==> config.mk <==
export PLATFORM = ihp-sg13g2
export DESIGN_NAME = dual_port_mem_arbiter
export DESIGN_NICKNAME = d
export VERILOG_FILES = /design/src/rtl/dual_port_mem_arbiter.sv
export SDC_FILE = /design/constraint.sdc
export NUM_CORES = 1
export LEC_CHECK = 0
export ABC_AREA = 1
export CAP_MARGIN = 20
export CORE_AREA = 20 20 83 86
export DETAILED_ROUTE_END_ITERATION = 12
export DIE_AREA = 0 0 103 106
export DONT_BUFFER_PORTS = 1
export PLACE_DENSITY = 0.44
export SLEW_MARGIN = 20
export SYNTH_ARGS = -nofsm -noshare
export SYNTH_HDL_FRONTEND = slang
export SYNTH_SLANG_ARGS = --single-unit
export TNS_END_PERCENT = 30
==> constraint.sdc <==
create_clock -name clk -period 1.1 [get_ports clk]
set_input_delay 0.055 -clock clk [delete_from_list [all_inputs] [get_ports clk]]
set_output_delay 0.055 -clock clk [all_outputs]
set_load 0.03 [all_outputs]
==> src/rtl/dual_port_mem_arbiter.sv <==
// Round-robin arbiter sharing one dual-port memory between requesters A and B.
// Grants are combinational from state and requests, so a transfer happens in the cycle it is requested.
module dual_port_mem_arbiter #(
  parameter int ADDR_WIDTH = 4,
  parameter int DATA_WIDTH = 8,
  parameter int MAX_BURST  = 4,
  parameter int RD_LAT     = 1
) (
  input  logic                  clk,
  input  logic                  rst_n,
  input  logic                  a_req,
  input  logic                  a_we,
  input  logic [ADDR_WIDTH-1:0] a_addr,
  input  logic [DATA_WIDTH-1:0] a_wdata,
  output logic                  a_gnt,
  output logic                  a_rvalid,
  output logic [DATA_WIDTH-1:0] a_rdata,
  input  logic                  b_req,
  input  logic                  b_we,
  input  logic [ADDR_WIDTH-1:0] b_addr,
  input  logic [DATA_WIDTH-1:0] b_wdata,
  output logic                  b_gnt,
  output logic                  b_rvalid,
  output logic [DATA_WIDTH-1:0] b_rdata,
  output logic                  mem_wr_en,
  output logic [ADDR_WIDTH-1:0] mem_wr_addr,
  output logic [DATA_WIDTH-1:0] mem_din,
  output logic                  mem_rd_en,
  output logic [ADDR_WIDTH-1:0] mem_rd_addr,
  input  logic [DATA_WIDTH-1:0] mem_dout
);

  // state | meaning
  // IDLE  | no owner; next grant goes to the sole requester, or to the one not served last
  // OWN_A | A was granted last cycle; A keeps the port up to MAX_BURST grants while B waits
  // OWN_B | B was granted last cycle; mirror of OWN_A
  typedef enum logic [1:0] {IDLE, OWN_A, OWN_B} state_t;

  localparam int CW = $clog2(MAX_BURST + 1);
  localparam logic [CW-1:0] MAX_CNT = CW'(MAX_BURST);
  localparam logic [CW-1:0] ONE_CNT = CW'(1);

  state_t          state, state_nxt;
  logic            last_b, last_b_nxt;
  logic [CW-1:0]   burst_cnt, burst_cnt_nxt;
  logic            gnt_a, gnt_b;
  logic [RD_LAT-1:0] pipe_vld, pipe_id;

  always_ff @(posedge clk or negedge rst_n) begin
    if (!rst_n) begin
      state     <= IDLE;
      last_b    <= 1'b1;
      burst_cnt <= '0;
    end else begin
      state     <= state_nxt;
      last_b    <= last_b_nxt;
      burst_cnt <= burst_cnt_nxt;
    end
  end

  always_comb begin
    gnt_a         = 1'b0;
    gnt_b         = 1'b0;
    state_nxt     = IDLE;
    last_b_nxt    = last_b;
    burst_cnt_nxt = burst_cnt;
    case (state)
      IDLE: begin
        if (a_req && (!b_req || last_b)) gnt_a = 1'b1;
        else if (b_req)                  gnt_b = 1'b1;
      end
      OWN_A: begin
        if (!a_req)                             gnt_b = b_req;
        else if (burst_cnt < MAX_CNT || !b_req) gnt_a = 1'b1;
        else                                    gnt_b = 1'b1;
      end
      OWN_B: begin
        if (!b_req)                             gnt_a = a_req;
        else if (burst_cnt < MAX_CNT || !a_req) gnt_b = 1'b1;
        else                                    gnt_a = 1'b1;
      end
      default: ;
    endcase
    // No grant may escape while reset is asserted, even with requests held high.
    if (!rst_n) begin
      gnt_a = 1'b0;
      gnt_b = 1'b0;
    end
    if (gnt_a) begin
      state_nxt     = OWN_A;
      last_b_nxt    = 1'b0;
      burst_cnt_nxt = (state == OWN_A && burst_cnt < MAX_CNT) ? burst_cnt + ONE_CNT : ONE_CNT;
    end else if (gnt_b) begin
      state_nxt     = OWN_B;
      last_b_nxt    = 1'b1;
      burst_cnt_nxt = (state == OWN_B && burst_cnt < MAX_CNT) ? burst_cnt + ONE_CNT : ONE_CNT;
    end
  end

  assign a_gnt = gnt_a;
  assign b_gnt = gnt_b;

  assign mem_wr_en   = (gnt_a & a_we) | (gnt_b & b_we);
  assign mem_rd_en   = (gnt_a & ~a_we) | (gnt_b & ~b_we);
  assign mem_wr_addr = gnt_b ? b_addr : a_addr;
  assign mem_rd_addr = gnt_b ? b_addr : a_addr;
  assign mem_din     = gnt_b ? b_wdata : a_wdata;

  // Return pipe: one {valid, id} per issued read, id=1 means B.
  always_ff @(posedge clk or negedge rst_n) begin
    if (!rst_n) begin
      pipe_vld <= '0;
      pipe_id  <= '0;
    end else begin
      pipe_vld[0] <= mem_rd_en;
      pipe_id[0]  <= gnt_b;
      for (int i = 1; i < RD_LAT; i++) begin
        pipe_vld[i] <= pipe_vld[i-1];
        pipe_id[i]  <= pipe_id[i-1];
      end
    end
  end

  assign a_rvalid = pipe_vld[RD_LAT-1] & ~pipe_id[RD_LAT-1];
  assign b_rvalid = pipe_vld[RD_LAT-1] &  pipe_id[RD_LAT-1];
  assign a_rdata  = mem_dout;
  assign b_rdata  = mem_dout;

endmodule
==> flow_summary.json, run 1 <==
{
  "yosysSeqAreaShare_pct": 28.38,
  "holdPathStages": 1,
  "antenna_found_initial": 0,
  "h-tree-depth": 1,
  "maxSlewViolCount": 0,
  "grt_pass1_wl_um": 4204,
  "ys_seq_elements": 7,
  "synth_area_per_cell_um2": 12.33,
  "num-nets-final": 134,
  "ys_types": 19,
  "drtPass1Iterations": 4,
  "crit_required_ns": 1.04,
  "crit_fanout": 8,
  "setup_viol": 9,
  "clockRootBuffer": "buf_2",
  "rsz0062_at_grt": "yes",
  "fill_cells": 267,
  "worst_slack_ns": -0.01979,
  "dpl.hpwl_um": 2373,
  "crit_type": "reg2out",
  "fin_skew_ns": 0.001179,
  "ant_nets": 0,
  "grt_start_max_net_pins": 9,
  "drcViolationCount": 0,
  "dp.cells": 85,
  "drv_fanout": 0,
  "dp_slack_ns": 0.04026,
  "fin_crit_sh_pct": 101.8,
  "hp-start": "a_we",
  "r2r-start": "burst_cnt[2]",
  "fin_setup_tns_ns": -0.09949,
  "yosys.area.top_type": "dfrbpq_1",
  "rows": 16,
  "p_clk_share_pct": 14.1,
  "dieArea_um2": 10920,
  "power.total_mw": 0.8527,
  "overflow": 0,
  "clk_path_buf_depth": 2,
  "leakage_nw": 159.4,
  "fmaxAchievable_mhz": 893.0,
  "die_y_um": 106,
  "wl_metal3_um": 1062,
  "tightestPinTransition_ns": 0.2797,
  "status": "finished, violations left",
  "peakVddDrop_v": 0.008002,
  "top_level_ports": 76,
  "power_switching_mw": 0.2606,
  "routed_wl_um": 2843,
  "portBuffers": 0,
  "arrival_ns": 1.06,
  "synth_top_area_share_pct": 28.38,
  "clk_pin_slew_ns": 0.05,
  "initial_utilization_pct": 32.02,
  "metal2_length_um": 1729,
  "critPathLaunchType": "flop",
  "ff2ff_path_depth": 9,
  "wire_per_inst_um": 29.93,
  "finalNonFillerCells": 95,
  "period_minus_slack_ns": 1.120,
  "swShare_pct": 30.56,
  "hold_class": "in2reg",
  "insertion_delay_ns": 0.15,
  "grt_usage_pct": 3.728,
  "pwr-share-seq_pct": 50.2,
  "diodes": 0,
  "power.density_nw_per_um2": 659.2,
  "postLayoutCoreUtil_pct": 34.28,
  "cts_buffers": 3,
  "cts_num_sinks": 7,
  "avgViaCountPerCell": 5.653,
  "drtIter0Drc": 14,
  "p_int_mw": 0.5920,
  "yosys_warnings": 1,
  "syn2layout_area_growth_pct": 7.057,
  "synth_cells": 98,
  "endpoint_kind": "output pin",
  "final_cell_mix": "17 x nand2_1, 11 x mux2_2, 8 x inv_1",
  "fp.dieW_um": 103,
  "gp_congestion": 0.5900,
  "cts_tree": "done",
  "num_vias": 537,
  "r2r_slack_ns": 0.12,
  "coreArea_um2": 3774,
  "failed_checks": "setup timing",
  "comb_power_share_pct": 35.7,
  "synth_area_leaders": "dfrbpq_1 28%, buf_1 12%, mux2_1 12%",
  "reg2reg_to": "burst_cnt[0]",
  "hold-path-endpoint": "pipe_vld",
  "drv_cap": 0,
  "yosys_most_used_dff": "dfrbpq_1",
  "syn_nets": 136,
  "grt_pass1_vias": 580,
  "wl_metal4_um": 51,
  "tap-cell-count": 0,
  "drive_gt1_share_pct": 36.84,
  "finalHoldViolations": 0,
  "max-slew-margin-rel_pct": 88.84,
  "final_common_cell": "nand2_1",
  "synth_area_um2": 1208
}
==> state kept, by name, indices dropped and copies added, names as in the netlist <==
register   flops
burst_cnt      3
last_b         1
pipe_id        1
pipe_vld       1
state          1
==> final cells by class <==
class	instances	area [um2]	share of cell area [%]
Timing Repair Buffer	14	186.9	14.45
Clock buffer	3	27.22	2.104
Multi-Input combinational cell	58	645.9	49.93
Inverter	12	78.02	6.031
Sequential cell	7	350.2	27.07
Clock inverter	1	5.443	0.4208
==> worst max-delay path by stage <==
stage,startpoint,endpoint,depth (start not counted)
after floorplan,pipe_id,mem_wr_addr[2],7
after global placement,burst_cnt[2],mem_wr_addr[3],6
after detailed placement,burst_cnt[2],mem_wr_addr[3],6
after CTS,state[0],mem_wr_addr[3],7
after global routing,pipe_id,mem_wr_en,10
final,state[0],mem_wr_en,7
==> cells by family after synthesis <==
| family | count (synthesis) | share of synthesized area (%) |
|---|---|---|
| xor gates and xnor gates | 2 | 2.402 |
| DFF | 7 | 28.38 |
| and+or+nand+nor | 39 | 26.73 |
| AOI/OAI and AO/OA | 5 | 4.054 |
| muxes | 12 | 18.62 |
| buffers and inverters | 33 | 19.82 |
==> power by group through the flow <==
stage               logic (mW)  clock network (mW)  registers (mW)
floorplan                0.270                   0           0.423
global route             0.329               0.135           0.433
finish                   0.305               0.120           0.428
global placement         0.274                   0           0.430
detailed placement       0.272                   0           0.430
CTS                      0.301               0.123           0.426
==> cells in the mapped netlist, types with 3 or more instances <==
cell type and n:
inv_2 3, nor2_1 3, nand3_1 7, buf_1 20
dfrbpq_1 7, mux2_1 8, inv_1 9, nand2_2 3
nor2b_1 3, mux2_2 4, o21ai_1 3, nand2_1 19
==> worst max-delay path, cell delays in order (launching register included) <==
cell	delay, ns
dfrbpq_2	0.22
nor2_2	0.08
nand2_1	0.06
nand3_1	0.06
nand2_2	0.12
buf_8	0.12
o21ai_1	0.13
buf_8	0.12
==> stage by stage <==
stage / hold slack (ns) / area [um2]
after floorplan: 0.1520 / 1210
after global placement: 0.1102 / 1143
after detailed placement: 0.1102 / 1143
after CTS: 0.004190 / 1272
after global routing: 0.001510 / 1294
final: 0.004057 / 1294
==> metal layers <==
| metal | vias up | share of wire, % | GRT usage [%] |
|---|---|---|---|
| Metal5 | - | 0 | 0 |
| Metal4 | 0 | 1.8 | 0.1379 |
| Metal3 | 15 | 37 | 4.773 |
| Metal2 | 234 | 61 | 10.99 |
| Metal1 | 288 | - | - |
==> what timing repair did <==
action / in CTS / in global routing
resized for setup: 12 / 5
pin swaps: 4 / 4
endpoints found under the setup margin: 19 / 19
setup buffers: 3 / 1
endpoints found under the hold margin: 4 / 0
hold buffers: 2 / 0
(Power assumes the default switching activity.)
==> inputs of run 2 (changes only) <==
--- a/config.mk
+++ b/config.mk
@@ -12,6 +12,7 @@
 export DIE_AREA = 0 0 103 106
 export DONT_BUFFER_PORTS = 1
 export PLACE_DENSITY = 0.44
+export SETUP_SLACK_MARGIN = 0.15
 export SLEW_MARGIN = 20
 export SYNTH_ARGS = -nofsm -noshare
 export SYNTH_HDL_FRONTEND = slang
==> flow_summary.json, run 2 (synthesis results as in run 1) <==
{
  "p_int_mw": 0.5907,
  "grt_pass1_wl_um": 4485,
  "drcViolationCount": 0,
  "routed_wl_um": 2909,
  "top_register": "burst_cnt",
  "avgViaCountPerCell": 5.465,
  "cp_slowest_cell": "mux2_2",
  "clk_path_buf_depth": 2,
  "pwr-share-seq_pct": 50.4,
  "fin_crit_sh_pct": 99.86,
  "diodes": 0,
  "cts_buffers": 3,
  "drtIter0Drc": 53,
  "grt_pass1_vias": 602,
  "p_clk_share_pct": 13.4,
  "grt_usage_pct": 3.911,
  "overflow": 0,
  "wire_per_inst_um": 28.80,
  "drive_gt1_share_pct": 42.57,
  "dp_slack_ns": 0.03086,
  "tap-cell-count": 0,
  "drtPass1Iterations": 3,
  "finalHoldViolations": 0,
  "rows": 16,
  "endpoint_kind": "output pin",
  "status": "finished, final reports clean",
  "insertion_delay_ns": 0.15,
  "drv_cap": 0,
  "num-nets-final": 140,
  "ant_nets": 0,
  "crit_family": "simple AND/OR/NAND/NOR gates",
  "maxSlewViolCount": 0,
  "coreArea_um2": 3774,
  "fmaxAchievable_mhz": 910.4,
  "worst_slack_ns": 0.001589,
  "dieArea_um2": 10920,
  "final_cell_mix": "12 x nand2_1, 12 x mux2_2, 11 x buf_1",
  "grt.busiest_layer": "Metal2",
  "crit_required_ns": 1.04,
  "gp_congestion": 0.6198,
  "hold_class": "in2reg",
  "crit_fanout": 5,
  "syn2layout_area_growth_pct": 11.56,
  "rsz0062_at_grt": "yes",
  "timing.hold.ws_ns": 0.02758,
  "power_switching_mw": 0.2634,
  "critPathLaunchType": "flop",
  "critPathMaxStageDelay_ns": 0.22,
  "fin_area_um2": 1348,
  "fin_skew_ns": 0.003007,
  "drv_fanout": 0,
  "top_level_ports": 76,
  "fp.dieW_um": 103,
  "die_y_um": 106,
  "antenna_found_initial": 0,
  "initial_utilization_pct": 32.02,
  "dp.cells": 82,
  "placed_area_um2": 1118,
  "setup_viol": 0,
  "max-slew-margin-rel_pct": 88.87,
  "dpl.hpwl_um": 2371,
  "regArea_um2": 350.2,
  "cts_tree": "done",
  "leakage_nw": 155.6,
  "postLayoutCoreUtil_pct": 35.72,
  "fin_setup_tns_ns": 0,
  "grtUsagemetal2_pct": 11.31,
  "metal3_usage_pct": 5.135,
  "fill_cells": 265,
  "arrival_ns": 1.04,
  "period_minus_slack_ns": 1.098,
  "grt_use_metal4_pct": 0.1839,
  "largest_reg_flops": 3,
  "h-tree-depth": 1,
  "crit_type": "reg2out",
  "cts_num_sinks": 7,
  "finalNonFillerCells": 101,
  "clk_pin_slew_ns": 0.04,
  "swShare_pct": 30.83,
  "power.total_mw": 0.8542,
  "power.density_nw_per_um2": 633.7,
  "peakVddDrop_v": 0.003305,
  "clockRootBuffer": "buf_2",
  "critPathBufInv": 3,
  "num_vias": 552,
  "crit_path_cell_trace": "inv_2, nor2_2, o21ai_1, nand3_1, nand2_2, buf_8, buf_1, mux2_2",
  "multi_input_area_um2": 673.1,
  "tightestPinTransition_ns": 0.2792,
  "grt_start_max_net_pins": 10,
  "portBuffers": 0,
  "comb_power_share_pct": 36.2
}
[run 2: cell types whose count changed in the layout (fill, tap and decap cells not counted), sizes merged]
cell / before / now
buf: 15 / 20
dlygate4sd3: 2 / 3
[run 2: cell type report]
type	instances	share of cell area (%)
multi-input combinational	58	49.93
sequential	7	25.98
timing repair buffer	20	15.07
clock buffer	3	2.019
inverter	12	6.595
clock inverter	1	0.4038
[run 2: worst reg2reg max path: stages, from the launching register on]
cell	delay, ns
dfrbpq_2	0.21
inv_2	0.05
nor2_2	0.03
o21ai_1	0.04
nand3_1	0.11
nand2_2	0.08
buf_1	0.08
buf_1	0.06
buf_1	0.07
nand2_2	0.09
inv_4	0.05
nor2b_1	0.03
a21oi_1	0.06
[run 2: metal layers]
layer	wire length [um]	vias up
Metal1	-	303
Metal2	1707	238
Metal3	1169	11
Metal4	33	0
Metal5	0	-
[run 2: final timing paths]
| check | from | to | slack, ns | cells after the start |
|---|---|---|---|---|
| setup / recovery | state[0] | mem_din[7] | 0.002 | 8 |
| hold / removal | rst_n | state[0] | 0.03 | 2 |
| max in group asynchronous | rst_n | pipe_vld | 0.57 | 1 |
| hold reg to reg | burst_cnt[1] | burst_cnt[1] | 0.32 | 2 |
| min in group asynchronous | rst_n | burst_cnt[2] | 0.40 | 1 |
| setup reg to reg | state[0] | burst_cnt[0] | 0.03 | 12 |
[run 2: what timing repair did]
action,in CTS,in global routing
setup buffers,8,4
cloned,0,0
setup endpoints to repair,24,25
resized for setup,17,5
pin swaps,7,6
hold endpoints to repair,3,5
hold buffers,2,1
[run 2: power groups by stage]
stage	Combinational, mW	Clock [mW]	Sequential [mW]
after global routing	0.336	0.133	0.435
after CTS	0.296	0.119	0.429
after global placement	0.266	0	0.434
final	0.309	0.115	0.430
after floorplan	0.282	0	0.426
after detailed placement	0.265	0	0.434
==> inputs of run 3 (changes only) <==
==> constraint.sdc (replaced) <==
create_clock -name clk -period 1.1 [get_ports clk]
set_input_delay 0.165 -clock clk [delete_from_list [all_inputs] [get_ports clk]]
set_output_delay 0.165 -clock clk [all_outputs]
set_load 0.03 [all_outputs]
==> flow_summary.json, run 3 (synthesis results as in run 1) <==
{
  "status": "finished, violations left",
  "failed_checks": "setup timing",
  "clk_pin_slew_ns": 0.05,
  "dp_slack_ns": 0.02945,
  "regArea_um2": 348.4,
  "cts_hold_buf": 0,
  "gp_congestion": 0.5767,
  "drive_gt1_share_pct": 41.30,
  "tap-cell-count": 0,
  "arrival_ns": 1.07,
  "fin_area_um2": 1288,
  "insertion_delay_ns": 0.15,
  "drv_cap": 0,
  "ant_nets": 0,
  "period_minus_slack_ns": 1.239,
  "cp_slowest_cell": "dfrbpq_2",
  "peakVddDrop_v": 0.004821,
  "drv_fanout": 0,
  "drtPass1Iterations": 4,
  "antenna_found_initial": 0,
  "fin_setup_tns_ns": -2.117,
  "initial_utilization_pct": 32.02,
  "final_cell_mix": "16 x nand2_1, 12 x mux2_2, 9 x inv_1",
  "placed_area_um2": 1154,
  "fmaxAchievable_mhz": 807.3,
  "crit_fanout": 8,
  "maxSlewViolCount": 0,
  "die_y_um": 106,
  "grt_start_max_net_pins": 11,
  "top_register": "burst_cnt",
  "max-slew-margin-rel_pct": 88.86,
  "cts_num_sinks": 7,
  "drcViolationCount": 0,
  "diodes": 0,
  "power.density_nw_per_um2": 668.2,
  "metal2_length_um": 1825,
  "final_common_cell": "nand2_1",
  "grt_usage_pct": 3.795,
  "rows": 16,
  "dp.cells": 83,
  "h-tree-depth": 1,
  "worst_slack_ns": -0.1386,
  "portBuffers": 0,
  "fill_cells": 271,
  "overflow": 0,
  "critPathBufInv": 3,
  "leakage_nw": 158.9,
  "crit_required_ns": 0.94,
  "critPathLaunchType": "flop",
  "crit_path_cell_trace": "inv_4, nor2_2, o21ai_1, nand3_1, nand2_2, buf_8, o21ai_1, buf_8",
  "largest_reg_flops": 3,
  "grt_pass1_wl_um": 4312,
  "num_vias": 523,
  "fp.dieW_um": 103,
  "coreArea_um2": 3774,
  "fin_crit_sh_pct": 112.6,
  "power.total_mw": 0.8608,
  "multi_input_area_um2": 655.0,
  "postLayoutCoreUtil_pct": 34.13,
  "crit_family": "buffers and inverters",
  "hold_class": "in2async",
  "num-nets-final": 131,
  "finalNonFillerCells": 92,
  "wire_per_inst_um": 31.90,
  "crit_type": "reg2out",
  "cts_tree": "done",
  "grt_pass1_vias": 552,
  "finalHoldViolations": 0,
  "fin_skew_ns": 0.001547,
  "tightestPinTransition_ns": 0.2792,
  "dpl.hpwl_um": 2490,
  "avgViaCountPerCell": 5.685,
  "timing.hold.ws_ns": 0.1042,
  "clk_path_buf_depth": 2,
  "critPathMaxStageDelay_ns": 0.23,
  "drtIter0Drc": 27,
  "wl_metal3_um": 1074,
  "top_level_ports": 76,
  "rsz0062_at_grt": "yes",
  "cts_buffers": 3,
  "wl_metal4_um": 34,
  "clockRootBuffer": "buf_2",
  "routed_wl_um": 2935,
  "dieArea_um2": 10920,
  "setup_viol": 18,
  "endpoint_kind": "output pin",
  "syn2layout_area_growth_pct": 6.606
}
## run 3: cell types whose count changed in the layout (fill, tap and decap cells not counted), sizes merged
cell	change
buf	-6
dlygate4sd3	-3
## run 3: layout make-up
type / count / area share, %
multi-input combinational: 58 / 50.85
sequential: 7 / 27.04
timing repair buffer: 11 / 13.66
inverter: 12 / 5.916
clock buffer: 3 / 2.113
clock inverter: 1 / 0.4225
## run 3: final timing paths
| path | slack (ns) | depth (start not counted) | endpoint | start |
|---|---|---|---|---|
| max | -0.14 | 8 | mem_wr_en | state[0] |
| min | 0.10 | 0 | burst_cnt[2] | rst_n |
| max reg2reg | 0.04 | 11 | burst_cnt[0] | state[0] |
| min reg2reg | 0.32 | 2 | burst_cnt[1] | burst_cnt[1] |
| max in group asynchronous | 0.97 | 0 | last_b | rst_n |
| min in group clk | 0.18 | 2 | pipe_vld | a_we |
## run 3: where the power goes
part	switching (mW)	total [mW]	internal [mW]
combinational	0.172	0.311	0.138
clock	0.0646	0.121	0.0567
sequential	0.0278	0.429	0.401
total	0.265	0.861	0.596
## run 3: metal layers
| metal | GRT usage [%] | share of wire (%) | vias up |
|---|---|---|---|
| Metal1 | - | - | 285 |
| Metal2 | 11.40 | 62 | 227 |
| Metal3 | 4.740 | 37 | 11 |
| Metal4 | 0.09195 | 1.2 | 0 |
| Metal5 | 0 | 0 | - |
## run 3: timing repair
item	CTS	global route
setup buffers	4	1
hold endpoints to repair	0	0
pin swaps	3	1
resized for setup	13	4
endpoints found under the setup margin	25	26
